### config.mk
export PLATFORM = asap7
export DESIGN_NAME = rs_asm_randomizer
export DESIGN_NICKNAME = d
export VERILOG_FILES = /design/src/rtl/rs_asm_randomizer.sv
export SDC_FILE = /design/constraint.sdc
export NUM_CORES = 1
export LEC_CHECK = 0
export ABC_AREA = 0
export BUFFER_PORTS_ARGS = -buffer_cell BUFx2_ASAP7_75t_R
export CORE_MARGIN = 1
export CORE_UTILIZATION = 40
export CORNER = TC
export CTS_CLUSTER_SIZE = 20
export DETAILED_ROUTE_END_ITERATION = 7
export PLACE_DENSITY = 0.56
export SLEW_MARGIN = 15
export SYNTH_ARGS = -nofsm -noshare
export SYNTH_HDL_FRONTEND = slang
export SYNTH_SLANG_ARGS = --single-unit
### constraint.sdc
# times in ps, capacitances in fF
create_clock -name clk -period 375 [get_ports clk]
set_clock_uncertainty 5 [all_clocks]
set_input_delay 18.75 -clock clk [delete_from_list [all_inputs] [get_ports clk]]
set_output_delay 18.75 -clock clk [all_outputs]
set_load 0.5 [all_outputs]
### src/rtl/rs_asm_randomizer.sv
// Sync-marker inserter and CCSDS randomizer placed after rs_encoder.
// Each codeword is preceded by the 4-byte ASM_WORD (MSB byte first). Codeword
// bytes are optionally XORed with the CCSDS pseudo-random sequence. The LFSR
// is reseeded at the start of every codeword. The output stage is a single
// register with a valid/ready handshake.
// Ports:
//   clk, rst_n                    clock, asynchronous active-low reset
//   s_axis_valid/ready/data       input codeword byte stream
//   s_axis_sop/last/is_parity     input framing flags (checked only) and parity tag
//   m_axis_valid/ready/data       output byte stream (ASM + codeword)
//   m_axis_sop/last/is_asm        output framing flags, derived from internal counters
//   m_axis_is_parity              registered parity tag, 0 during ASM
//   frame_err                     sticky input framing error
module rs_asm_randomizer #(
  parameter int unsigned CW_LEN   = 255,
  parameter logic [31:0] ASM_WORD = 32'h1ACF_FC1D,
  parameter bit          RAND_EN  = 1'b1
) (
  input  logic       clk,
  input  logic       rst_n,
  input  logic       s_axis_valid,
  output logic       s_axis_ready,
  input  logic [7:0] s_axis_data,
  input  logic       s_axis_last,
  input  logic       s_axis_sop,
  input  logic       s_axis_is_parity,
  output logic       m_axis_valid,
  input  logic       m_axis_ready,
  output logic [7:0] m_axis_data,
  output logic       m_axis_last,
  output logic       m_axis_sop,
  output logic       m_axis_is_asm,
  output logic       m_axis_is_parity,
  output logic       frame_err
);

  localparam int unsigned    CNT_W     = (CW_LEN > 1) ? $clog2(CW_LEN) : 1;
  localparam logic [CNT_W-1:0] LAST_CNT = CNT_W'(CW_LEN - 1);
  localparam logic [7:0]     LFSR_SEED = 8'hFF;

  typedef enum logic [1:0] {
    ST_IDLE = 2'd0,
    ST_ASM  = 2'd1,
    ST_BODY = 2'd2
  } state_t;

  state_t             state_q, state_d;
  logic [1:0]         asm_cnt_q, asm_cnt_d;
  logic [CNT_W-1:0]   body_cnt_q, body_cnt_d;
  logic [7:0]         lfsr_q, lfsr_d;
  logic               valid_d, sop_d, last_d, is_asm_d, is_par_d, err_d;
  logic [7:0]         data_d;
  logic [7:0]         asm_byte;
  logic               stage_free;
  logic               s_hs;
  logic               body_last;

  // Advance the randomizer window by 8 bits. The window holds the next 8
  // sequence bits, oldest in bit 7, so the window itself is the rand byte.
  // Recurrence from x^8+x^7+x^5+x^3+1: a[n+8] = a[n+7]^a[n+5]^a[n+3]^a[n].
  function automatic logic [7:0] lfsr_next8(input logic [7:0] s);
    logic [7:0] t;
    t = s;
    for (int i = 0; i < 8; i++) begin
      t = {t[6:0], t[7] ^ t[4] ^ t[2] ^ t[0]};
    end
    return t;
  endfunction

  assign stage_free   = !m_axis_valid || m_axis_ready;
  assign s_axis_ready = (state_q == ST_BODY) && stage_free;
  assign s_hs         = s_axis_valid && s_axis_ready;
  assign body_last    = (body_cnt_q == LAST_CNT);

  // ASM byte select, MSB byte first
  always_comb begin
    asm_byte = ASM_WORD[31:24];
    case (asm_cnt_q)
      2'd0:    asm_byte = ASM_WORD[31:24];
      2'd1:    asm_byte = ASM_WORD[23:16];
      2'd2:    asm_byte = ASM_WORD[15:8];
      default: asm_byte = ASM_WORD[7:0];
    endcase
  end

  // Next-state, counters, LFSR and output-stage load
  always_comb begin
    state_d    = state_q;
    asm_cnt_d  = asm_cnt_q;
    body_cnt_d = body_cnt_q;
    lfsr_d     = lfsr_q;
    valid_d    = m_axis_valid;
    data_d     = m_axis_data;
    sop_d      = m_axis_sop;
    last_d     = m_axis_last;
    is_asm_d   = m_axis_is_asm;
    is_par_d   = m_axis_is_parity;
    err_d      = frame_err;

    // a held byte leaves the stage when accepted; reloaded below if needed
    if (stage_free) valid_d = 1'b0;

    case (state_q)
      ST_IDLE: begin
        if (stage_free && s_axis_valid) begin
          state_d   = ST_ASM;
          asm_cnt_d = 2'd0;
        end
      end
      ST_ASM: begin
        if (stage_free) begin
          valid_d  = 1'b1;
          data_d   = asm_byte;
          sop_d    = (asm_cnt_q == 2'd0);
          last_d   = 1'b0;
          is_asm_d = 1'b1;
          is_par_d = 1'b0;
          if (asm_cnt_q == 2'd3) begin
            state_d    = ST_BODY;
            asm_cnt_d  = 2'd0;
            body_cnt_d = '0;
            lfsr_d     = LFSR_SEED;
          end else begin
            asm_cnt_d = asm_cnt_q + 2'd1;
          end
        end
      end
      ST_BODY: begin
        if (s_hs) begin
          valid_d  = 1'b1;
          data_d   = RAND_EN ? (s_axis_data ^ lfsr_q) : s_axis_data;
          sop_d    = 1'b0;
          last_d   = body_last;
          is_asm_d = 1'b0;
          is_par_d = s_axis_is_parity;
          lfsr_d   = lfsr_next8(lfsr_q);
          // input flags are only checked; framing follows body_cnt
          if ((s_axis_sop != (body_cnt_q == '0)) || (s_axis_last != body_last)) begin
            err_d = 1'b1;
          end
          if (body_last) begin
            state_d    = ST_IDLE;
            body_cnt_d = '0;
          end else begin
            body_cnt_d = body_cnt_q + CNT_W'(1);
          end
        end
      end
      default: begin
        state_d = ST_IDLE;
      end
    endcase
  end

  // State and output registers
  always_ff @(posedge clk or negedge rst_n) begin
    if (!rst_n) begin
      state_q          <= ST_IDLE;
      asm_cnt_q        <= 2'd0;
      body_cnt_q       <= '0;
      lfsr_q           <= LFSR_SEED;
      m_axis_valid     <= 1'b0;
      m_axis_data      <= 8'h00;
      m_axis_sop       <= 1'b0;
      m_axis_last      <= 1'b0;
      m_axis_is_asm    <= 1'b0;
      m_axis_is_parity <= 1'b0;
      frame_err        <= 1'b0;
    end else begin
      state_q          <= state_d;
      asm_cnt_q        <= asm_cnt_d;
      body_cnt_q       <= body_cnt_d;
      lfsr_q           <= lfsr_d;
      m_axis_valid     <= valid_d;
      m_axis_data      <= data_d;
      m_axis_sop       <= sop_d;
      m_axis_last      <= last_d;
      m_axis_is_asm    <= is_asm_d;
      m_axis_is_parity <= is_par_d;
      frame_err        <= err_d;
    end
  end

endmodule

==> flow_summary.ini, run 1 <==
[outcome]
status = finished clean

[place]
io_buffer_count = 29
dpl.hpwl_um = 413
gp_congestion = 0.523

[global_routing]
grt_pass1_vias = 1885
grt.busiest_layer = M2
grt_use_m2 = 0.151
use_m4 = 0.0213
grt_pass1_wl_um = 904
grt_start_max_net_pins = 35
grt_usage = 0.0625
use_m3 = 0.112
overflow = 0

[timing]
fmax_mhz = 3450
hold_ws_ps = 3.71
rsz0062_at_grt = no
setup_tns_ps = 0
worst_slew_pin_slew_ps = 165
hold_viol_final = 0
drv_slew = 0
relSlewSlack = 0.485
setup_viol = 0
period_share = 0.773
period_minus_slack_ps = 290

[synthesis]
yosys.area.top_type_share = 0.425
synth_area_leaders = DFFASRHQNx1, XNOR2x2, OR3x1, INVx1, AOI22x1
synthFlopType = DFFASRHQNx1
yosysSeqAreaShare = 0.425
synthCells = 207
synth_top_area_cell = DFFASRHQNx1
synth_common_cells = DFFASRHQNx1, INVx1, XNOR2x2
synth-async-reset-ratio = 1.00
synth_most_common_cell = DFFASRHQNx1
yosys_warnings = 1
avgSynthCellArea_um2 = 0.147
ys_ff_latch = 34
synth_area_um2 = 30.4
synth_cell_type_count = 31

[worst_setup_path]
crit_type = flip-flop to flip-flop
end_kind = flip-flop
crit_path_start_kind = flip-flop
crit_chain = OR3x1 > OR5x1 > AND2x4 > AO21x1 > AO32x1
critPathRequiredTime_ps = 417
arrival_ps = 332
worstPathMaxFanout = 8
crit_path_max_incr_delay_ps = 75
crit_slowest_cell = DFFASRHQNx1

[power]
power.total_mw = 0.623
power.density_nw_per_um2 = 17200
p_leak_nw = 26.1
ir_drop_mv = 3.36

[floorplanning]
core_area_um2 = 72.3
fp.dieH_um = 10.7
ios = 30
start_util = 0.420
die_area_um2 = 115
die_width_um = 10.7
row_count = 31

[routing]
vias = 2096
drt_iter0_markers = 80
wl_per_cell_um = 1.65
drt_pre_antenna_iters = 3
vias_per_cell = 6.22
drt_wl_total_um = 556
ant_nets = 0
drc_errors = 0

[final_layout]
drive_above_1_share = 0.360
fill_cells = 419
syn_to_final_growth_pct = 19.1
n_antenna_cell = 0
nets = 290

[clocking]
path_clk_slew_ps = 30
clock_sinks = 34
tritoncts = done
cts_setup_buffers = 0
cts_resized = 0
h-tree-depth = 2
clock_path_buffers = 2
cts-root-buf = BUFx2
clock_latency_ps = 51
cts_buffers = 5

[hold_path]
hp-class = input port to flip-flop

[flow_run]
cap_viol_max_count = 0
==> area by class of cell <==
class / count / area, µm² / area share
repair buffers: 38 / 2.84 / 0.0787
tie cells: 34 / 1.49 / 0.0411
multi-input cells: 135 / 15.4 / 0.427
well taps: 62 / 1.81 / 0.0500
flip-flops and latches: 34 / 12.9 / 0.357
clock buffers: 7 / 0.510 / 0.0141
inverters: 27 / 1.18 / 0.0327
==> metal layers <==
metal	up-vias	wire (µm)
M7	-	0
M6	0	0
M5	0	23
M4	27	47
M3	107	254
M2	1164	230
M1	798	-
==> worst max-delay path: cells and delay by family (launching register included) <==
family             cells  cell delay (ps)
AOI/OAI and AO/OA      2               52
DFF                    1               75
and+or+nand+nor        3              154
==> path summary, 6_finish.rpt <==
check                                           from                         end  depth (start not counted)  slack (ps)
max in group asynchronous                      rst_n       lfsr_q[3]$_DFFE_PN1P_                          2         286
min in group asynchronous                      rst_n  m_axis_data[6]$_DFFE_PN0P_                          2           5
setup / recovery           body_cnt_q[5]$_DFFE_PN0P_   body_cnt_q[4]$_DFFE_PN0P_                          5          85
hold reg to reg                frame_err$_DFFE_PN0P_       frame_err$_DFFE_PN0P_                          1          50
hold / removal                            s_axis_sop       frame_err$_DFFE_PN0P_                          4           4
setup reg to reg           body_cnt_q[5]$_DFFE_PN0P_   body_cnt_q[4]$_DFFE_PN0P_                          5          85
==> flip-flops by register name, summed over array words and instances (netlist names) <==
register,flops
m_axis_data,8
m_axis_is_asm,1
m_axis_sop,1
m_axis_last,1
lfsr_q,8
asm_cnt_q,2
m_axis_valid,1
m_axis_is_parity,1
body_cnt_q,8
state_q,2
frame_err,1
==> where the power goes <==
part	total [mW]	leakage, nW	switching (mW)	internal, mW
clock network	0.0524	0.477	0.0336	0.0188
registers	0.188	6.02	0.0406	0.147
logic	0.383	19.6	0.170	0.213
total	0.623	26.1	0.244	0.379
==> cells in the final DEF (no fill, tap or decap), types with 7 or more instances in the layout <==
cell and n:
BUFx2 40, DFFASRHQNx1 34, TIEHIx1 34, INVx1 27
XNOR2x2 20, OR3x1 15, AO21x1 13, OA21x2 11
AND3x1 8, AOI22x1 8, OR2x2 7, NAND2x1 7
==> metrics by stage <==
| step | setup WS, ps | instance area, µm² | instances | util |
|---|---|---|---|---|
| global placement | 91.4 | 35.3 | 326 | 0.489 |
| finish | 85.1 | 36.1 | 337 | 0.500 |
| global route | 76.2 | 36.1 | 337 | 0.500 |
| detailed placement | 89.3 | 35.3 | 326 | 0.489 |
| floorplan | 104 | 31.8 | 240 | - |
| CTS | 85.4 | 36.1 | 337 | 0.500 |
==> cells by family after synthesis <==
family	after synthesis	synth area share
AOI/OAI and AO/OA	54	0.207
xor gates and xnor gates	25	0.132
buffers and inverters	37	0.0658
DFF	34	0.425
other	1	0.00144
and+or+nand+nor	56	0.170
==> timing repair <==
action	CTS	global route
setup endpoints to repair	0	0
endpoints found under the hold margin	29	0
hold buffers	4	0
(Power assumes the default switching activity.)
==> run 2, diff against run 1 <==
clock period = 275 ps   (was 375 ps; I/O delays follow)
==> run 2 against run 1 <==
Die area did not move. Worst setup slack got worse by 80 ps. Clock-buffer cell count is 1 higher. First-iteration DRC count shrank 68%. Utilization grew 3.9 points. Hold slack worse by 2.4 ps. Largest power group unchanged. Highest routed layer unchanged.
==> flow_summary.ini, run 2 (synthesis gave the netlist of run 1 again) <==
[routing]
drt_iter0_markers = 26
drt_wl_total_um = 584
wl_per_cell_um = 1.60
drt_pre_antenna_iters = 4
ant_nets = 0
vias = 2227
vias_per_cell = 6.08
drc_errors = 0

[timing]
drv_slew = 0
period_minus_slack_ps = 270
hold_viol_final = 0
worst_slew_pin_slew_ps = 126
period_share = 0.981
setup_tns_ps = 0
hold_ws_ps = 1.27
rsz0062_at_grt = no
setup_slack_ps = 5.33
setup_viol = 0
fmax_mhz = 3710
relSlewSlack = 0.606

[global_routing]
grt_start_max_net_pins = 26
use_m4 = 0.0188
overflow = 0
grt_use_m2 = 0.156
grt.busiest_layer = M2
grt_usage = 0.0662
grt_pass1_vias = 2038
use_m3 = 0.127
grt_pass1_wl_um = 955

[power]
p_leak_nw = 31.0
power.density_nw_per_um2 = 23700
power.total_mw = 0.923
ir_drop_mv = 5.84

[worst_setup_path]
crit_path_start_kind = flip-flop
crit_type = flip-flop to flip-flop
worstPathMaxFanout = 7
r2r-end = body_cnt_q[3]$_DFFE_PN0P_
rr_worst_depth = 5
crit_chain = OR3x1 > OR5x1 > AND2x4 > AO21x1 > AO22x2
cp.buffers_inverters = 0
end_kind = flip-flop
crit_family = simple AND/OR/NAND/NOR gates
crit_path_max_incr_delay_ps = 71
arrival_ps = 312
critPathRequiredTime_ps = 317
reg2reg_slack_ps = 5
r2r-start = body_cnt_q[4]$_DFFE_PN0P_
crit_slowest_cell = OR5x1

[clocking]
cts_buffers = 5
tritoncts = done
cts-root-buf = BUFx2
clock_path_buffers = 2
h-tree-depth = 2
clock_sinks = 34
path_clk_slew_ps = 35
clock_latency_ps = 53
cts_resized = 0

[final_layout]
fin_cells = 366
reg_top3 = body_cnt_q x8, lfsr_q x8, m_axis_data x8
final_cell_mix = BUFx2, DFFASRHQNx1, TIEHIx1
design_area_um2 = 38.9
n_antenna_cell = 0
nets = 318
fin_util = 0.538
syn_to_final_growth_pct = 28.2
drive_above_1_share = 0.421
layout_commonest_cell = BUFx2
fill_cells = 425

[place]
gp_congestion = 0.532
io_buffer_count = 29
dpl.cell_count = 346
pre_cts_ws_ps = 11.9
dpl.hpwl_um = 438
dpl_cell_area_um2 = 37.1

[hold_path]
hp-start = m_axis_ready
holdPathEnd = m_axis_valid$_DFF_PN0_
hp-class = input port to flip-flop
hold_depth = 4

[floorplanning]
die_area_um2 = 115
die_width_um = 10.7
row_count = 31
fp.dieH_um = 10.7
ios = 30
core_area_um2 = 72.3
start_util = 0.420

[flow_run]
cap_viol_max_count = 0

[outcome]
status = finished clean
-- run 2: worst min-delay path, stage by stage --
cell and delay, ps:
BUFx2 13, BUFx2 18, NOR2x1 8, OR3x1 26
-- run 2: worst max path at each step --
stage | start | end | slack (ps) | cells past startpoint
final | body_cnt_q[4]$_DFFE_PN0P_ | body_cnt_q[3]$_DFFE_PN0P_ | 5 | 5
after global routing | body_cnt_q[4]$_DFFE_PN0P_ | body_cnt_q[2]$_DFFE_PN0P_ | 0.6 | 6
after CTS | body_cnt_q[4]$_DFFE_PN0P_ | body_cnt_q[3]$_DFFE_PN0P_ | 8 | 5
after detailed placement | body_cnt_q[4]$_DFFE_PN0P_ | frame_err$_DFFE_PN0P_ | 12 | 5
after global placement | body_cnt_q[4]$_DFFE_PN0P_ | body_cnt_q[4]$_DFFE_PN0P_ | 12 | 5
after floorplan | m_axis_valid$_DFF_PN0_ | body_cnt_q[5]$_DFFE_PN0P_ | 4 | 7
-- run 2: timing repair --
action | in CTS | in global routing
endpoints found under the hold margin | 31 | 1
setup buffers | 0 | 1
hold buffers | 10 | 1
endpoints found under the setup margin | 0 | 1
-- run 2: layout make-up --
cell class | count | area (µm²) | area share
multi-input cells | 135 | 15.4 | 0.396
flip-flops and latches | 34 | 12.9 | 0.331
repair buffers | 66 | 5.25 | 0.135
well taps | 62 | 1.81 | 0.0464
tie cells | 34 | 1.49 | 0.0382
inverters | 27 | 1.18 | 0.0303
clock buffers | 8 | 0.889 | 0.0228
-- run 2: where the power goes --
group | total (mW) | switching [mW] | internal, mW
logic | 0.583 | 0.259 | 0.324
registers | 0.236 | 0.0357 | 0.200
clock network | 0.105 | 0.0497 | 0.0549
-- run 2: routing by layer --
| metal | wire (µm) | vias up | part of all wire |
|---|---|---|---|
| M5 | 23 | 0 | 0.039 |
| M2 | 243 | 1251 | 0.42 |
| M7 | 0 | - | 0 |
| M6 | 0 | 0 | 0 |
| M1 | - | 855 | - |
| M3 | 278 | 95 | 0.48 |
| M4 | 38 | 26 | 0.065 |
==> run 3, diff against run 2 <==
CELL_PAD_IN_SITES_DETAIL_PLACEMENT = 1   (was default)
CELL_PAD_IN_SITES_GLOBAL_PLACEMENT = 1   (was default)
PLACE_DENSITY = 0.68   (was 0.56)
==> run 3 against run 2 <==
Critical path depth did not move. Sequential power barely moved. Cell area rose by 0.11%. Total power fell by 1.8%. Critical path type unchanged. Critical endpoint is now frame_err$_DFFE_PN0P_. Highest routed layer unchanged.
==> flow_summary.ini, run 3 (synthesis gave the netlist of run 1 again) <==
[outcome]
status = finished clean

[clocking]
clock_sinks = 34
cts_buffers = 5
tritoncts = done
h-tree-depth = 2
clock_path_buffers = 2
clock_latency_ps = 54
path_clk_slew_ps = 37
cts-root-buf = BUFx2

[timing]
fmax_mhz = 3760
period_share = 0.968
hold_viol_final = 0
relSlewSlack = 0.694
period_minus_slack_ps = 266
setup_viol = 0
hold_ws_ps = 8.66
worst_slew_pin_slew_ps = 98.0
drv_slew = 0
setup_tns_ps = 0
rsz0062_at_grt = no
setup_slack_ps = 8.74

[power]
p_leak_nw = 30.9
power.total_mw = 0.907
power.density_nw_per_um2 = 23300
ir_drop_mv = 6.04

[worst_setup_path]
crit_family = simple AND/OR/NAND/NOR gates
cp.buffers_inverters = 0
crit_slowest_cell = OR5x2
crit_type = flip-flop to flip-flop
crit_chain = OR3x1 > OR5x2 > XOR2x2 > AO21x1 > NAND2x1
reg2reg_slack_ps = 9
r2r-end = frame_err$_DFFE_PN0P_
rr_worst_depth = 5
critPathRequiredTime_ps = 305
arrival_ps = 296
crit_path_max_incr_delay_ps = 72
r2r-start = body_cnt_q[3]$_DFFE_PN0P_
worstPathMaxFanout = 7
crit_path_start_kind = flip-flop
end_kind = flip-flop

[floorplanning]
row_count = 31
core_area_um2 = 72.3
die_area_um2 = 115
fp.dieH_um = 10.7
die_width_um = 10.7
start_util = 0.420
ios = 30

[final_layout]
layout_commonest_cell = BUFx2
final_cell_mix = BUFx2, DFFASRHQNx1, TIEHIx1
fin_util = 0.539
reg_top3 = body_cnt_q x8, lfsr_q x8, m_axis_data x8
nets = 322
design_area_um2 = 39.0
fill_cells = 531
drive_above_1_share = 0.432
syn_to_final_growth_pct = 28.4
fin_cells = 370
multi_input_area_um2 = 15.4
n_antenna_cell = 0
regArea_um2 = 12.9

[place]
gp_congestion = 0.504
dpl.hpwl_um = 459
dpl_cell_area_um2 = 37.1
dpl.cell_count = 346
pre_cts_ws_ps = 7.79
io_buffer_count = 29

[routing]
drc_errors = 0
vias_per_cell = 5.99
dr_wl_m4_um = 45
ant_nets = 0
wl_per_cell_um = 1.65
vias = 2218
wl_m3_um = 292
wl_m2_um = 247
drt_wl_total_um = 611
drt_pre_antenna_iters = 3
drt_iter0_markers = 50

[flow_run]
cap_viol_max_count = 0

[global_routing]
overflow = 0
grt_pass1_wl_um = 1000
grt_pass1_vias = 2157
grt_start_max_net_pins = 20
grt_usage = 0.0708

[hold_path]
hp-class = input port to async pin
[run 3: final cells by class]
type,count,share of cell area
Clock buffer,5,0.00935
Clock inverter,3,0.00636
Inverter,27,0.0303
Multi-Input combinational cell,135,0.396
Sequential cell,34,0.331
Tap cell,62,0.0464
Tie cell,34,0.0382
Timing Repair Buffer,70,0.143
[run 3: metal layers]
metal / part of all wire / GRT usage
M7: 0 / 0
M6: 0 / 0
M5: 0.043 / 0.0263
M4: 0.074 / 0.0213
M3: 0.48 / 0.138
M2: 0.40 / 0.161
[run 3: worst max-delay path by stage]
stage | startpoint | endpoint | slack, ps | cells after the start
after floorplan | m_axis_valid$_DFF_PN0_ | body_cnt_q[5]$_DFFE_PN0P_ | 4 | 7
after global placement | body_cnt_q[4]$_DFFE_PN0P_ | body_cnt_q[4]$_DFFE_PN0P_ | 11 | 5
after detailed placement | body_cnt_q[3]$_DFFE_PN0P_ | body_cnt_q[4]$_DFFE_PN0P_ | 8 | 5
after CTS | body_cnt_q[3]$_DFFE_PN0P_ | frame_err$_DFFE_PN0P_ | 5 | 5
after global routing | body_cnt_q[4]$_DFFE_PN0P_ | frame_err$_DFFE_PN0P_ | 2 | 5
final | body_cnt_q[3]$_DFFE_PN0P_ | frame_err$_DFFE_PN0P_ | 9 | 5
[run 3: tightest hold or removal path: stages]
cell   delay (ps)
BUFx2          13
BUFx2          16
BUFx2          16
BUFx2          44
[run 3: timing repair]
action                                  CTS  global route
endpoints found under the hold margin    34             1
setup buffers                             0             2
hold buffers                             13             1
endpoints found under the setup margin    0             7
resized for setup                         0             1
[run 3: report_power, final]
part           internal (mW)  switching (mW)
Sequential             0.200          0.0346
Clock                 0.0236          0.0566
Combinational          0.329           0.263
